### src/rtl/sd_spi_cmd_engine.sv
// SD-card SPI command engine: power-up dummy clocks, CRC7-framed commands, R1 polling
// with timeout and an optional 4-byte R3/R7 tail. Everything runs on CLOCK50 with clock enables.
`timescale 1ns/1ps
module sd_spi_cmd_engine #(
    parameter int DIV_W        = 8,
    parameter int CLK_DIV_SLOW = 125,
    parameter int CLK_DIV_FAST = 2,
    parameter int INIT_BYTES   = 10,
    parameter int RESP_TIMEOUT = 8
) (
    input  logic        CLOCK50,
    input  logic        RESET,
    input  logic        FAST,
    input  logic        INIT_STB,
    input  logic        CMD_STB,
    input  logic [5:0]  CMD_INDEX,
    input  logic [31:0] CMD_ARG,
    input  logic        CMD_LONG,
    output logic        CMD_ACK,
    output logic        BUSY,
    output logic        RES_STB,
    output logic [7:0]  RES_R1,
    output logic [31:0] RES_DATA,
    output logic        RES_TIMEOUT,
    output logic        MOSI,
    input  logic        MISO,
    output logic        SCLK,
    output logic        CS
);

    localparam logic [2:0] IDLE  = 3'd0;
    localparam logic [2:0] DUMMY = 3'd1;
    localparam logic [2:0] SETUP = 3'd2;
    localparam logic [2:0] SEND  = 3'd3;
    localparam logic [2:0] POLL  = 3'd4;
    localparam logic [2:0] EXT   = 3'd5;
    localparam logic [2:0] TRAIL = 3'd6;
    localparam logic [2:0] DONE  = 3'd7;

    localparam logic [7:0] INIT_LAST = 8'(INIT_BYTES - 1);
    localparam logic [7:0] POLL_LAST = 8'(RESP_TIMEOUT - 1);

    logic [2:0]       state;
    logic [DIV_W-1:0] div_q;
    logic [DIV_W-1:0] div_cnt;
    logic [2:0]       bit_cnt;
    logic [7:0]       byte_cnt;
    logic [5:0]       index_q;
    logic [31:0]      arg_q;
    logic             long_q;
    logic [7:0]       tx_sh;
    logic [7:0]       rx_sh;
    logic [7:0]       r1_w;
    logic [31:0]      data_w;
    logic             timeout_w;

    logic             shifting;
    logic             tick;
    logic [47:0]      frame;
    logic [2:0]       next_idx;
    logic [7:0]       next_tx;
    logic [DIV_W-1:0] div_sel;

    // CRC7, polynomial x^7+x^3+1, zero init, message MSB first.
    function automatic logic [6:0] crc7(input logic [39:0] msg);
        logic [6:0] c;
        logic       fb;
        // NOTE: blocking assignments here are intentional; each loop step must see the previous one's result.
        c = '0;
        for (int i = 39; i >= 0; i--) begin
            fb = msg[i] ^ c[6];
            c  = {c[5:0], 1'b0} ^ (fb ? 7'h09 : 7'h00);
        end
        return c;
    endfunction

    always_comb begin
        // NOTE: next_tx gets a default before the conditional so no latch is inferred.
        next_tx  = 8'hFF;
        shifting = (state != IDLE) && (state != DONE);
        tick     = shifting && (div_cnt == div_q - DIV_W'(1));
        frame    = {2'b01, index_q, arg_q, crc7({2'b01, index_q, arg_q}), 1'b1};
        next_idx = byte_cnt[2:0] + 3'd1;
        div_sel  = FAST ? DIV_W'(CLK_DIV_FAST) : DIV_W'(CLK_DIV_SLOW);
        if (state == SEND && byte_cnt < 8'd5)
            next_tx = frame[{3'd5 - next_idx, 3'b000} +: 8];
    end

    always_ff @(posedge CLOCK50) begin
        if (RESET) begin
            state       <= IDLE;
            div_q       <= DIV_W'(CLK_DIV_SLOW);
            div_cnt     <= '0;
            bit_cnt     <= '0;
            byte_cnt    <= '0;
            index_q     <= '0;
            arg_q       <= '0;
            long_q      <= 1'b0;
            tx_sh       <= 8'hFF;
            rx_sh       <= 8'hFF;
            r1_w        <= 8'hFF;
            data_w      <= '0;
            timeout_w   <= 1'b0;
            CMD_ACK     <= 1'b0;
            BUSY        <= 1'b0;
            RES_STB     <= 1'b0;
            RES_R1      <= 8'hFF;
            RES_DATA    <= '0;
            RES_TIMEOUT <= 1'b0;
            MOSI        <= 1'b1;
            SCLK        <= 1'b0;
            CS          <= 1'b1;
        end else begin
            CMD_ACK <= 1'b0;
            RES_STB <= 1'b0;
            div_cnt <= (shifting && !tick) ? div_cnt + DIV_W'(1) : '0;

            case (state)
                IDLE: begin
                    bit_cnt  <= '0;
                    byte_cnt <= '0;
                    if (INIT_STB) begin
                        state <= DUMMY;
                        BUSY  <= 1'b1;
                        div_q <= div_sel;
                        MOSI  <= 1'b1;
                        tx_sh <= 8'hFF;
                    end else if (CMD_STB) begin
                        state     <= SETUP;
                        CMD_ACK   <= 1'b1;
                        BUSY      <= 1'b1;
                        div_q     <= div_sel;
                        index_q   <= CMD_INDEX;
                        arg_q     <= CMD_ARG;
                        long_q    <= CMD_LONG;
                        data_w    <= '0;
                        timeout_w <= 1'b0;
                        r1_w      <= 8'hFF;
                        CS        <= 1'b0;
                        // Byte 0 is {01, index}: its first bit is always 0.
                        MOSI      <= 1'b0;
                        tx_sh     <= {1'b1, CMD_INDEX, 1'b1};
                    end
                end

                DONE: begin
                    state       <= IDLE;
                    RES_STB     <= 1'b1;
                    BUSY        <= 1'b0;
                    RES_R1      <= r1_w;
                    RES_DATA    <= data_w;
                    RES_TIMEOUT <= timeout_w;
                end

                default: begin
                    if (tick && !SCLK) begin
                        SCLK  <= 1'b1;
                        rx_sh <= {rx_sh[6:0], MISO};
                        if (state == SETUP)
                            state <= SEND;
                    end else if (tick) begin
                        SCLK <= 1'b0;
                        if (bit_cnt != 3'd7) begin
                            bit_cnt <= bit_cnt + 3'd1;
                            MOSI    <= tx_sh[7];
                            tx_sh   <= {tx_sh[6:0], 1'b1};
                        end else begin
                            // Byte boundary: start the next byte immediately, no SCLK gap.
                            bit_cnt  <= '0;
                            MOSI     <= next_tx[7];
                            tx_sh    <= {next_tx[6:0], 1'b1};
                            byte_cnt <= byte_cnt + 8'd1;
                            case (state)
                                DUMMY: begin
                                    if (byte_cnt == INIT_LAST) begin
                                        state <= IDLE;
                                        BUSY  <= 1'b0;
                                    end
                                end
                                SEND: begin
                                    if (byte_cnt == 8'd5) begin
                                        state    <= POLL;
                                        byte_cnt <= '0;
                                    end
                                end
                                POLL: begin
                                    if (!rx_sh[7]) begin
                                        r1_w     <= rx_sh;
                                        state    <= long_q ? EXT : TRAIL;
                                        byte_cnt <= '0;
                                    end else if (byte_cnt == POLL_LAST) begin
                                        r1_w      <= 8'hFF;
                                        timeout_w <= 1'b1;
                                        state     <= TRAIL;
                                    end
                                end
                                EXT: begin
                                    data_w <= {data_w[23:0], rx_sh};
                                    if (byte_cnt == 8'd3)
                                        state <= TRAIL;
                                end
                                TRAIL: begin
                                    CS    <= 1'b1;
                                    state <= DONE;
                                end
                                default: state <= IDLE;
                            endcase
                        end
                    end
                end
            endcase
        end
    end

endmodule

### config.mk
export PLATFORM = ihp-sg13g2
export DESIGN_NAME = sd_spi_cmd_engine
export DESIGN_NICKNAME = d
export VERILOG_FILES = /design/src/rtl/sd_spi_cmd_engine.sv
export SDC_FILE = /design/constraint.sdc
export NUM_CORES = 1
export LEC_CHECK = 0
export ABC_AREA = 1
export ABC_CLOCK_PERIOD_IN_PS = 5300
export BUFFER_PORTS_ARGS = -buffer_cell sg13g2_buf_2
export CAP_MARGIN = 0
export CORE_ASPECT_RATIO = 1.4
export CORE_MARGIN = 17
export CORE_UTILIZATION = 62
export DETAILED_ROUTE_END_ITERATION = 16
export PLACE_DENSITY = 0.88
export SYNTH_ARGS = -nofsm -noshare
export SYNTH_HDL_FRONTEND = slang
export SYNTH_SLANG_ARGS = --single-unit
### constraint.sdc
create_clock -name CLOCK50 -period 5.3 [get_ports CLOCK50]
set_input_delay 1.325 -clock CLOCK50 [delete_from_list [all_inputs] [get_ports CLOCK50]]
set_output_delay 1.325 -clock CLOCK50 [all_outputs]
set_load 0.01 [all_outputs]
== Yosys cells after proc, flatten, opt, wreduce, memory -nomap -nowiden ==
Index checks and enable logic that the tools add are counted.
Cells by class
  $add $sub $neg: 6
  $mul: 0
  divide/modulo/power cells: 0
  $lt $le $gt $ge: 1
  eq/ne operators: 28
  shifts and indexed selects: 1
  multiplexer cells: 120
  bitwise operators: 80
  reduce and logical (&&, ||, !) cells: 37
Operators by type and width (count)
  bitwise XOR 7 x 4 -> 7 bit: 36
  two-way mux 32 bit: 6
  two-way mux 8 bit: 21
  two-way mux 4 bit: 38
  one-hot mux 32 bit (2 select lines): 1
  one-hot mux 8 bit (2 select lines): 4
  variable part select 48 x 7 -> 8 bit: 1
  two-way mux 3 bit: 14
  bitwise XOR 1 bit: 35
  two-way mux 1 bit: 27
  adder 8 x 1 -> 8 bit, second input constant: 2
  equality test 8 x 3 -> 1 bit, second input constant: 2
  AND reduction 8 bit: 2
  nonzero test 2 bit: 8
  one-hot mux 3 bit (5 select lines): 1
  AND reduction 7 bit: 2
  equality test 3 bit, second input constant: 4
  one-hot mux 3 bit (2 select lines): 2
  nonzero test 3 bit: 4
  != test 5 x 3 -> 1 bit, second input constant: 2
  != test 3 x 1 -> 1 bit, second input constant: 3
  != test 3 bit, second input constant: 3
  AND reduction 9 bit: 1
  equality test 8 x 2 -> 1 bit, second input constant: 1
  31 further kinds: 53
Word-level totals
  flip-flop bits (word level): 173
  bits in latches: 0
  memory bits (writable): 0
  ROM bits: 0
  input bits: 45
  memories: 0

== Logic depth before layout (Yosys ltp) ==
Gate-level depths: netlist of run 1.
  depth in word-level cells: 115
  mapped depth: 30
  mapped depth without buffers: 29

== Worst setup path after synthesis of run 1 ==
OpenSTA, ideal clock, no wires.
  kind: input to register
  from: input port INIT_STB
  to: register data_w[0]
  setup time: 0.130 ns
  arrival time: 2.293 ns
  setup slack: 2.877 ns
  stages: 11
  cells stage by stage: nor2_2 inv_1 nor2_1 inv_1 o21ai_1 nand2_1 buf_1 inv_1 buf_2 nor2_1 nor3_1
On the way
  word-level cells in the longest chain between the ends: 2
Ends and longest elaborated chain
  from (decl): RTL line 14  | input logic INIT_STB,
  != test 2 bit (no source line)
  AND reduction 7 bit (no source line)
  to (signal assigned): RTL line 198  | data_w <= {data_w[23:0], rx_sh};
  to (decl): RTL line 54  | logic [31:0] data_w;
No other way between the ends.
A chain may end at the register's enable or synchronous reset.

== Worst setup path after layout of run 1 ==
  from: input port INIT_STB
  to: register data_w[15]
The elaborated chain is that of the path after synthesis.

==> out/qor.txt, run 1 <==
Fin crit share: 52.10%
Slew @ Worst Pin: 430.8 ps
Share of layout cells above drive strength 1: 12.92%
Dominant synthesized flop cell: dfrbpq_1
Diode count: 0
Max-cap violation count: 0
Global-route wire length before repair: 55.56 mm
Synth top area cells: dfrbpq_1 (48%), nand2_1 (8.8%), a21oi_1 (8.3%)
Vias after detailed routing: 8974
Dpl hpwl: 26.66 mm
Cell Chain, Critical Path: buf_2 > nor2_2 > inv_1 > nor2_1 > inv_1 > o21ai_1 > nand2_1 > inv_1 > buf_1 > nor2_1 > nor3_1
Die area: 39600 um^2
Clk buf depth: 3
Worst Setup EP: data_w[15]
Die Y: 228.7 um
Max VDD drop: 9030 uV
Vias in the first global route: 8398
Drt first pass iters: 5
Area leader, netlist: dfrbpq_1
Reg2reg setup slack: 2670 ps
Die width: 173.1 um
Core Area: 26740 um^2
Worst setup SP type: input port
Fmax: 362.2 MHz
Vias per Instance: 5.975
Gr busiest metal: Metal2
Max-Slew Margin vs Limit: 82.82%
Post-Synthesis Mean Instance Area: 14.23 um^2
Largest net degree at the start of global routing: 17
Worst path arrival time: 2990 ps
Synth cell types: 30
Critical-path top delay cell: inv_1
Sequential area share after synthesis: 48.42%
Critical path origin: INIT_STB
Switching power: 2052 uW
Seq pwr share: 35.5%
PortBufs: 91
Final layout net count: 1543
CTS Buf Count: 49
Pint: 3621 uW
Post-CTS Setup Bufs: 0
Most frequent cells in the layout: nand2_1 (203), dfrbpq_1 (166), tiehi (166), a21oi_1 (153), inv_1 (148)
Sw Share: 36.17%
Slew Viols, Final: 0
Pwr/cell area: 279.5 nW/um^2
Critical path class: input port to flop
WP data required: 5530 ps
Commonest non-fill, non-tap cell in the layout: nand2_1
Iteration-0 DRC Markers: 793
Root Buffer: buf_8
Syn-to-layout area delta: 20.84%
Outcome: finished with violations
Metal3 Usage GRT: 14.16%
Gr ovfl total: 0
Failing checks: max-fanout violations
Final cell count without fillers: 1502
Minimum clock period: 2761 ps
Worst R2R End: tx_sh[6]
GRT Metal2 Usage: 36.19%
Max-fanout violation count: 1
GPL Wtd Cong: 0.4918
CP max FO: 8
R2R depth: 15
Post-CTS Resized: 0
Gr usage total: 12.09%
Post-Syn Instances: 1180
#FFs+latches synth: 166
Tap cells: 0
Worst-Skew Late Latency: 370 ps
R2r startpoint: state[2]
Routed Antenna Nets: 0
CTS Sinks: 166
Average wire per standard cell: 23.40 um
Yosys warns: 1
RSZ-0062 raised after global routing: false
Setup TNS: 0 ps
Cells after DPL: 1447
Crit path capture type: flop
Row Count: 51
Clk network pwr share: 23.2%
Antenna violations before repair: 0
Metal4 Use GR: 1.244%
Remaining DRCs: 0
CTS tree: done
Cts hold-fix bufs: 0
Hold Crit Class: flop to flop
Final Hold Viols: 0
Synth top area share: 48.42%
Max incr delay on CP: 270 ps
Starting density of the core: 62.81%
Most frequent cell on the critical path: inv_1
H-tree lvl count: 5
CTS clk-pin slew, worst paths: 30 ps
I/O Pins: 92
DRT Wirelength: 35.15 mm
Final setup vio count: 0
Post-Syn Area: 16800 um^2
Clk_skew: 6.512 ps
Combinational share of power: 41.2%
Static Leakage: 0.5307 uW
-- critical path: cells and delay by family --
kind	cells	cell delay (ps)
AO/OA/AOI/OAI	1	90
buffers and inverters	5	760
AND/OR/NAND/NOR	5	800
-- per-layer routing --
metal | vias up | share of wire [%] | wire length (um)
Metal4 | 2 | 11 | 3858
Metal3 | 510 | 34 | 12000
Metal1 | 4468 | - | -
Metal5 | - | 0.011 | 4
Metal2 | 3994 | 55 | 19280
-- area by class of cell --
| type | count | area [um^2] |
|---|---|---|
| timing repair buffer | 160 | 1326 |
| tie | 166 | 1205 |
| inverter | 148 | 820.1 |
| clock buffer | 49 | 1504 |
| sequential | 166 | 8132 |
| clock inverter | 6 | 32.66 |
| fill | 1173 | 6447 |
| multi-input combinational | 807 | 7276 |
-- registers in the layout (all words and copies together) (netlist names), 3 cells and up --
signal    count
index_q       6
r1_w          8
RES_DATA     32
bit_cnt       3
arg_q        32
tx_sh         7
data_w       32
div_cnt       8
byte_cnt      8
state         3
rx_sh         8
RES_R1        8
-- worst min path at each step --
stage | start | to | cells past startpoint
after floorplan | div_cnt[0] | div_cnt[0] | 1
after global placement | bit_cnt[1] | bit_cnt[1] | 2
after detailed placement | div_cnt[0] | div_cnt[0] | 1
after CTS | div_cnt[0] | div_cnt[0] | 1
after global routing | bit_cnt[1] | bit_cnt[1] | 2
final | data_w[27] | RES_DATA[27] | 2
-- through the flow --
| step | util [%] | worst slack [ps] | total power [uW] | hold WS [ps] | area (um^2) |
|---|---|---|---|---|---|
| detailed placement | 70.15 | 2249 | 4269 | 281.9 | 18760 |
| CTS | 75.89 | 2609 | 5645 | 289.9 | 20300 |
| floorplan | - | 2877 | 3786 | 259.3 | 17990 |
| global route | 75.89 | 2398 | 5988 | 304.3 | 20300 |
| global placement | 70.15 | 2335 | 4193 | 271.9 | 18760 |
| finish | 75.89 | 2539 | 5673 | 285.1 | 20300 |
-- cell families after synthesis --
| logic type | Yosys count | synth area share, % |
|---|---|---|
| buffers and inverters | 206 | 8.221 |
| AO/OA/AOI/OAI | 290 | 16.12 |
| AND/OR/NAND/NOR | 468 | 22.97 |
| other | 1 | 0.04321 |
| XOR/XNOR | 49 | 4.235 |
| flip-flops | 166 | 48.42 |
-- cells in the mapped netlist, types with 8 or more instances --
library cell and instances:
a21oi_1 153, a221oi_1 12, buf_1 45, buf_8 8, dfrbpq_1 166, inv_1 142, nand2_1 203, nand2_2 41
nand3_1 61, nor2_1 82, nor3_1 50, o21ai_1 120, xnor2_1 40, xor2_1 9
-- power by group through the flow --
stage          clock network, uW  registers (uW)  logic, uW
3_3_place_gp                   0            2020       2170
6_report                    1320            2010       2340
3_5_place_dp                   0            2030       2240
5_1_grt                     1380            2030       2580
4_1_cts                     1330            2020       2300
2_1_floorplan                  0            1980       1810
Note: power is estimated with default switching activity, not from simulation.
==> run 2: changes to the inputs <==
--- a/config.mk
+++ b/config.mk
@@ -6,14 +6,14 @@
 export NUM_CORES = 1
 export LEC_CHECK = 0
 export ABC_AREA = 1
-export ABC_CLOCK_PERIOD_IN_PS = 5300
+export ABC_CLOCK_PERIOD_IN_PS = 2800
 export BUFFER_PORTS_ARGS = -buffer_cell sg13g2_buf_2
 export CAP_MARGIN = 0
 export CORE_ASPECT_RATIO = 1.4
 export CORE_MARGIN = 17
-export CORE_UTILIZATION = 62
+export CORE_UTILIZATION = 60
 export DETAILED_ROUTE_END_ITERATION = 16
-export PLACE_DENSITY = 0.88
+export PLACE_DENSITY = 0.86
 export SYNTH_ARGS = -nofsm -noshare
 export SYNTH_HDL_FRONTEND = slang
 export SYNTH_SLANG_ARGS = --single-unit
==> constraint.sdc (replaced) <==
create_clock -name CLOCK50 -period 2.8 [get_ports CLOCK50]
set_input_delay 0.7 -clock CLOCK50 [delete_from_list [all_inputs] [get_ports CLOCK50]]
set_output_delay 0.7 -clock CLOCK50 [all_outputs]
set_load 0.01 [all_outputs]
==> out/qor.txt, run 2 (same netlist as run 1, synthesis figures left out) <==
Outcome: finished with violations (unchanged)
Failing checks: max-fanout violations (unchanged)
Vias per Instance: 5.759 (was 5.975)
CTS clk-pin slew, worst paths: 30 ps (about the same)
Crit path capture type: flop (unchanged)
Area after DPL: 18780 um^2 (was 18760 um^2)
Most frequent cell on the critical path: nand2_1 (was inv_1)
Share of layout cells above drive strength 1: 13.16% (was 12.92%)
Largest net degree at the start of global routing: 17 (unchanged)
Max-cap violation count: 0 (unchanged)
Layout Utilization: 74.72% (was 75.89%)
Die area: 40690 um^2 (was 39600 um^2)
Hold Slack: 284.1 ps (was 285.1 ps)
Core Area: 27210 um^2 (was 26740 um^2)
Vias in the first global route: 8172 (was 8398)
Worst setup SP type: flop (was input port)
Average wire per standard cell: 22.25 um (was 23.40 um)
Max-Slew Margin vs Limit: 88.02% (was 82.82%)
Final Hold Viols: 0 (unchanged)
Remaining DRCs: 0 (unchanged)
DRT Wirelength: 33.49 mm (was 35.15 mm)
Antenna violations before repair: 0 (unchanged)
Die width: 175.4 um (was 173.1 um)
Syn-to-layout area delta: 21.03% (was 20.84%)
Fmax: 394.7 MHz
WP data required: 3060 ps (was 5530 ps)
Clk buf depth: 3 (unchanged)
GPL Wtd Cong: 0.4918 (unchanged)
Clk_skew: 10.61 ps (was 6.512 ps)
Routed Antenna Nets: 0 (unchanged)
Max incr delay on CP: 280 ps (was 270 ps)
Slew Viols, Final: 0 (unchanged)
Tap cells: 0 (unchanged)
Total Power: 10690 uW (was 5673 uW)
Most frequent cells in the layout: nand2_1 (203), dfrbpq_1 (166), tiehi (166), a21oi_1 (153), inv_1 (148) (unchanged)
I/O Pins: 92 (unchanged)
Vias after detailed routing: 8668 (was 8974)
Static Leakage: 0.5586 uW (was 0.5307 uW)
Root Buffer: buf_8 (unchanged)
Setup TNS: 0 ps (unchanged)
Critical path class: flop to flop (was input port to flop)
Gr usage total: 11.14% (was 12.09%)
CP max FO: 8 (unchanged)
H-tree lvl count: 5 (unchanged)
CTS tree: done (unchanged)
Dpl hpwl: 25.93 mm (was 26.66 mm)
Final layout net count: 1546 (was 1543)
Die Y: 232.0 um (was 228.7 um)
Fin crit share: 90.49%
Final setup vio count: 0 (unchanged)
PortBufs: 91 (unchanged)
Worst-Skew Late Latency: 370 ps (about the same)
Minimum clock period: 2534 ps
Hold Crit Class: flop to flop (unchanged)
Iteration-0 DRC Markers: 698 (was 793)
Pwr/cell area: 526.0 nW/um^2 (was 279.5 nW/um^2)
Row Count: 51 (unchanged)
Gr ovfl total: 0 (unchanged)
Largest regs: RES_DATA x32, arg_q x32, data_w x32 (unchanged)
Critical-path top delay cell: dfrbpq_1 (was inv_1)
CTS Sinks: 166 (unchanged)
Slew @ Worst Pin: 300.3 ps (was 430.8 ps)
Max VDD drop: 22930 uV (was 9030 uV)
Worst path arrival time: 2790 ps (was 2990 ps)
Post-CTS Setup Bufs: 0 (unchanged)
CTS Buf Count: 49 (unchanged)
Diode count: 0 (unchanged)
Design area: 20330 um^2 (was 20300 um^2)
Starting density of the core: 61.74% (was 62.81%)
RSZ-0062 raised after global routing: false (unchanged)
Global-route wire length before repair: 53.03 mm (was 55.56 mm)
Drt first pass iters: 5 (unchanged)
Max-fanout violation count: 1 (unchanged)
Commonest non-fill, non-tap cell in the layout: nand2_1 (unchanged)
[run 2: cell type report]
cell class              count  area [um^2]
clock buffers              49         1504
clock inverters             6        32.66
fillers                  1191         6877
inverters                 148        820.1
multi-input cells         807         7283
flip-flops and latches    166         8132
tie cells                 166         1205
repair buffers            163         1352
[run 2: worst max-delay path, delay by kind of cell (launching register included)]
kind	cells	cell delay, ps
xor gates and xnor gates	2	480
DFF	1	280
buffers and inverters	2	130
and+or+nand+nor	21	1520
[run 2: layer usage]
layer | vias to the layer above | routed length (um) | track usage [%]
Metal4 | 2 | 2570 | 0.7966
Metal5 | - | 25 | 0
Metal3 | 381 | 11950 | 13.94
Metal1 | 4480 | - | -
Metal2 | 3805 | 18950 | 31.94
[run 2: metrics by stage]
step                setup WS [ps]  cells
global route                14.40   1505
CTS                         205.5   1505
global placement            352.3   1450
floorplan                   791.3   1345
detailed placement          293.0   1450
finish                      266.3   1505
[run 2: final timing paths]
check / start / endpoint / slack [ps] / cells after the start
min: bit_cnt[1] / bit_cnt[1] / 280 / 2
max reg2reg: index_q[5] / tx_sh[6] / 270 / 25
min reg2reg: bit_cnt[1] / bit_cnt[1] / 280 / 2
max: index_q[5] / tx_sh[6] / 270 / 25
[run 2: power breakdown]
part           total, uW  switching (uW)  internal [uW]
registers           3800             186           3620
logic               4390            2850           1540
clock network       2500             800           1700
[run 2: timing repair]
action | in CTS | in global routing
resized for setup | 0 | 2
endpoints found under the setup margin | 0 | 21
hold buffers | 0 | 0
==> run 3: changes to the inputs <==
--- a/config.mk
+++ b/config.mk
@@ -5,15 +5,14 @@
 export SDC_FILE = /design/constraint.sdc
 export NUM_CORES = 1
 export LEC_CHECK = 0
-export ABC_AREA = 1
 export ABC_CLOCK_PERIOD_IN_PS = 2800
 export BUFFER_PORTS_ARGS = -buffer_cell sg13g2_buf_2
 export CAP_MARGIN = 0
 export CORE_ASPECT_RATIO = 1.4
 export CORE_MARGIN = 17
-export CORE_UTILIZATION = 60
+export CORE_UTILIZATION = 59
 export DETAILED_ROUTE_END_ITERATION = 16
-export PLACE_DENSITY = 0.86
+export PLACE_DENSITY = 0.85
 export SYNTH_ARGS = -nofsm -noshare
 export SYNTH_HDL_FRONTEND = slang
 export SYNTH_SLANG_ARGS = --single-unit
==> out/qor.txt, run 3 <==
DRT Wirelength: 32.02 mm (was 33.49 mm)
Cts hold-fix bufs: 0 (unchanged)
Largest net degree at the start of global routing: 17 (unchanged)
Crit path capture type: flop (unchanged)
CTS Buf Count: 49 (unchanged)
Area after DPL: 17730 um^2 (was 18780 um^2)
Worst-Skew Late Latency: 370 ps (about the same)
Root Buffer: buf_8 (unchanged)
Post-CTS Setup Bufs: 0 (unchanged)
Post-Syn Area: 15760 um^2 (was 16800 um^2)
Area leader, netlist: dfrbpq_1 (unchanged)
Worst Setup Slack, final: 658.8 ps (was 266.3 ps)
Gr usage total: 11.08% (was 11.14%)
Worst path arrival time: 2380 ps (was 2790 ps)
Synth top area share: 51.60% (was 48.42%)
Remaining DRCs: 0 (unchanged)
Synth top area cells: dfrbpq_1 (52%), nand2_1 (11%), a21oi_1 (8.4%) (was dfrbpq_1 (48%), nand2_1 (8.8%), a21oi_1 (8.3%))
Syn-to-layout area delta: 22.23% (was 21.03%)
Hold Crit Class: flop to flop (unchanged)
Antenna violations before repair: 0 (unchanged)
Average wire per standard cell: 24.71 um (was 22.25 um)
Setup WS pre-CTS: 626.8 ps (was 293.0 ps)
Drt first pass iters: 5 (unchanged)
Failing checks: max-fanout violations (unchanged)
Buffers & Inverters on Critical Path: 2 (unchanged)
Post-CTS Resized: 0 (unchanged)
Max VDD drop: 8170 uV (was 22930 uV)
Design area: 19270 um^2 (was 20330 um^2)
WP data required: 3030 ps (was 3060 ps)
Slew @ Worst Pin: 433.8 ps (was 300.3 ps)
Core Area: 26040 um^2 (was 27210 um^2)
Max incr delay on CP: 380 ps (was 280 ps)
Global-route wire length before repair: 50.10 mm (was 53.03 mm)
Dominant synthesized flop cell: dfrbpq_1 (unchanged)
Diode count: 0 (unchanged)
Final Hold Viols: 0 (unchanged)
Row Count: 50 (was 51)
Cell Chain, Critical Path: or4_1 > nor4_2 > a22oi_1 > a21oi_2 > nand2_1 > nor3_1 > buf_1 > buf_1 > nand2_1 > a21oi_1
Dpl hpwl: 23.38 mm (was 25.93 mm)
Worst setup SP type: flop (unchanged)
Routed Antenna Nets: 0 (unchanged)
Max-cap violation count: 0 (unchanged)
Minimum clock period: 2141 ps (was 2534 ps)
I/O Pins: 92 (unchanged)
Die width: 172.1 um (was 175.4 um)
Top delay family on crit path: simple AND/OR/NAND/NOR gates (unchanged)
Clk buf depth: 3 (unchanged)
Final layout net count: 1337 (was 1546)
Static Leakage: 0.5386 uW (was 0.5586 uW)
Top cells by count, synth: nand2_1 (243), dfrbpq_1 (166), a21oi_1 (146), xnor2_1 (69), nand3_1 (61) (was nand2_1 (203), dfrbpq_1 (166), a21oi_1 (153), inv_1 (142), o21ai_1 (120))
Starting density of the core: 60.54% (was 61.74%)
Sequential area share after synthesis: 51.60% (was 48.42%)
Max-fanout violation count: 1 (unchanged)
Die area: 39140 um^2 (was 40690 um^2)
#FFs+latches synth: 166 (unchanged)
GPL Wtd Cong: 0.5047 (was 0.4918)
PortBufs: 91 (unchanged)
Die Y: 227.4 um (was 232.0 um)
Iteration-0 DRC Markers: 598 (was 698)
CP max FO: 7 (was 8)
H-tree lvl count: 5 (unchanged)
Max-Slew Margin vs Limit: 82.70% (was 88.02%)
Final setup vio count: 0 (unchanged)
Vias per Instance: 6.026 (was 5.759)
RSZ-0062 raised after global routing: false (unchanged)
Fin crit share: 76.47% (was 90.49%)
Critical path class: flop to flop (unchanged)
Critical-path top delay cell: nor3_1 (was dfrbpq_1)
Post-Syn Instances: 983 (was 1180)
CTS Sinks: 166 (unchanged)
CTS clk-pin slew, worst paths: 30 ps (about the same)
Synth cell types: 35 (was 30)
CTS tree: done (unchanged)
Vias after detailed routing: 7810 (was 8668)
Share of layout cells above drive strength 1: 11.42% (was 13.16%)
Commonest non-fill, non-tap cell in the layout: nand2_1 (unchanged)
Pwr/cell area: 393.8 nW/um^2 (was 526.0 nW/um^2)
Setup TNS: 0 ps (unchanged)
Vias in the first global route: 7578 (was 8172)
Gr ovfl total: 0 (unchanged)
Slew Viols, Final: 0 (unchanged)
Most frequent cells in the layout: nand2_1 (243), dfrbpq_1 (166), tiehi (166), a21oi_1 (146), buf_2 (92) (was nand2_1 (203), dfrbpq_1 (166), tiehi (166), a21oi_1 (153), inv_1 (148))
Fmax: 467.0 MHz (was 394.7 MHz)
Post-Synthesis Mean Instance Area: 16.03 um^2 (was 14.23 um^2)
Largest regs: RES_DATA x32, arg_q x32, data_w x32 (unchanged)
Layout Utilization: 73.99% (was 74.72%)
Outcome: finished with violations (unchanged)
Yosys warns: 1 (unchanged)
Count leader, synth: nand2_1 (unchanged)
Clk_skew: 9.638 ps (was 10.61 ps)
Tap cells: 0 (unchanged)
run 3: cell types whose count changed in the layout (fill, tap and decap cells not counted), moves of 7 or more:
cell / previous run / this run
a21oi_1: 153 / 146
and2_1: 0 / 14
nand2_2: 41 / 1
nor3_1: 50 / 13
inv_1: 148 / 22
o21ai_1: 120 / 39
a22oi_1: 4 / 12
buf_1: 70 / 79
xnor2_1: 40 / 69
nor2_1: 80 / 38
nand2_1: 203 / 243
run 3: per-stage QoR:
step | std cells | hold slack (ps) | power, uW
after floorplan | 1148 | 273.2 | 4704
final | 1296 | 298.0 | 7586
after global placement | 1241 | 288.2 | 4970
after global routing | 1296 | 317.2 | 7830
after CTS | 1296 | 300.3 | 7562
after detailed placement | 1241 | 289.8 | 5035
run 3: final timing paths:
check	depth (start not counted)	slack, ps	to	from
worst max-delay path	10	660	data_w[17]	div_cnt[4]
worst max register to register	10	660	data_w[17]	div_cnt[4]
worst min register to register	2	300	RES_DATA[7]	RES_DATA[7]
worst min-delay path	2	300	RES_DATA[7]	RES_DATA[7]
run 3: cell families (layout without fill, tap and decap cells):
| family | after synthesis | count (layout) | synth area share [%] |
|---|---|---|---|
| other | 1 | 166 | 0.04605 |
| buffers and inverters | 94 | 242 | 4.605 |
| muxes | 12 | 12 | 2.141 |
| DFF | 166 | 166 | 51.60 |
| AOI/OAI and AO/OA | 209 | 209 | 12.54 |
| xor gates and xnor gates | 81 | 81 | 7.460 |
| and+or+nand+nor | 420 | 420 | 21.61 |
run 3: area by class of cell:
cell class	instances	area (um^2)
Sequential cell	166	8132
Multi-Input combinational cell	722	6897
Fill cell	1144	6771
Clock buffer	49	1504
Timing Repair Buffer	171	1408
Tie cell	166	1205
Inverter	16	87.09
Clock inverter	6	32.66
run 3: worst min-delay path, stage by stage (launching register included):
cell	delay [ps]
dfrbpq_1	170
nand2_1	30
a21oi_1	50
run 3: routing by layer:
metal	share of wire (%)	track usage, %	wire length, um	vias up
Metal3	36	14.25	11660	388
Metal2	55	30.88	17480	3515
Metal5	0.050	0	16	-
Metal4	9.0	0.9499	2868	8
Metal1	-	-	-	3899
run 3: power breakdown:
| part | total (uW) | switching [uW] | internal [uW] |
|---|---|---|---|
| Clock | 2490 | 788 | 1700 |
| Sequential | 3470 | 105 | 3370 |
| Combinational | 1630 | 942 | 686 |
| Total | 7590 | 1840 | 5750 |
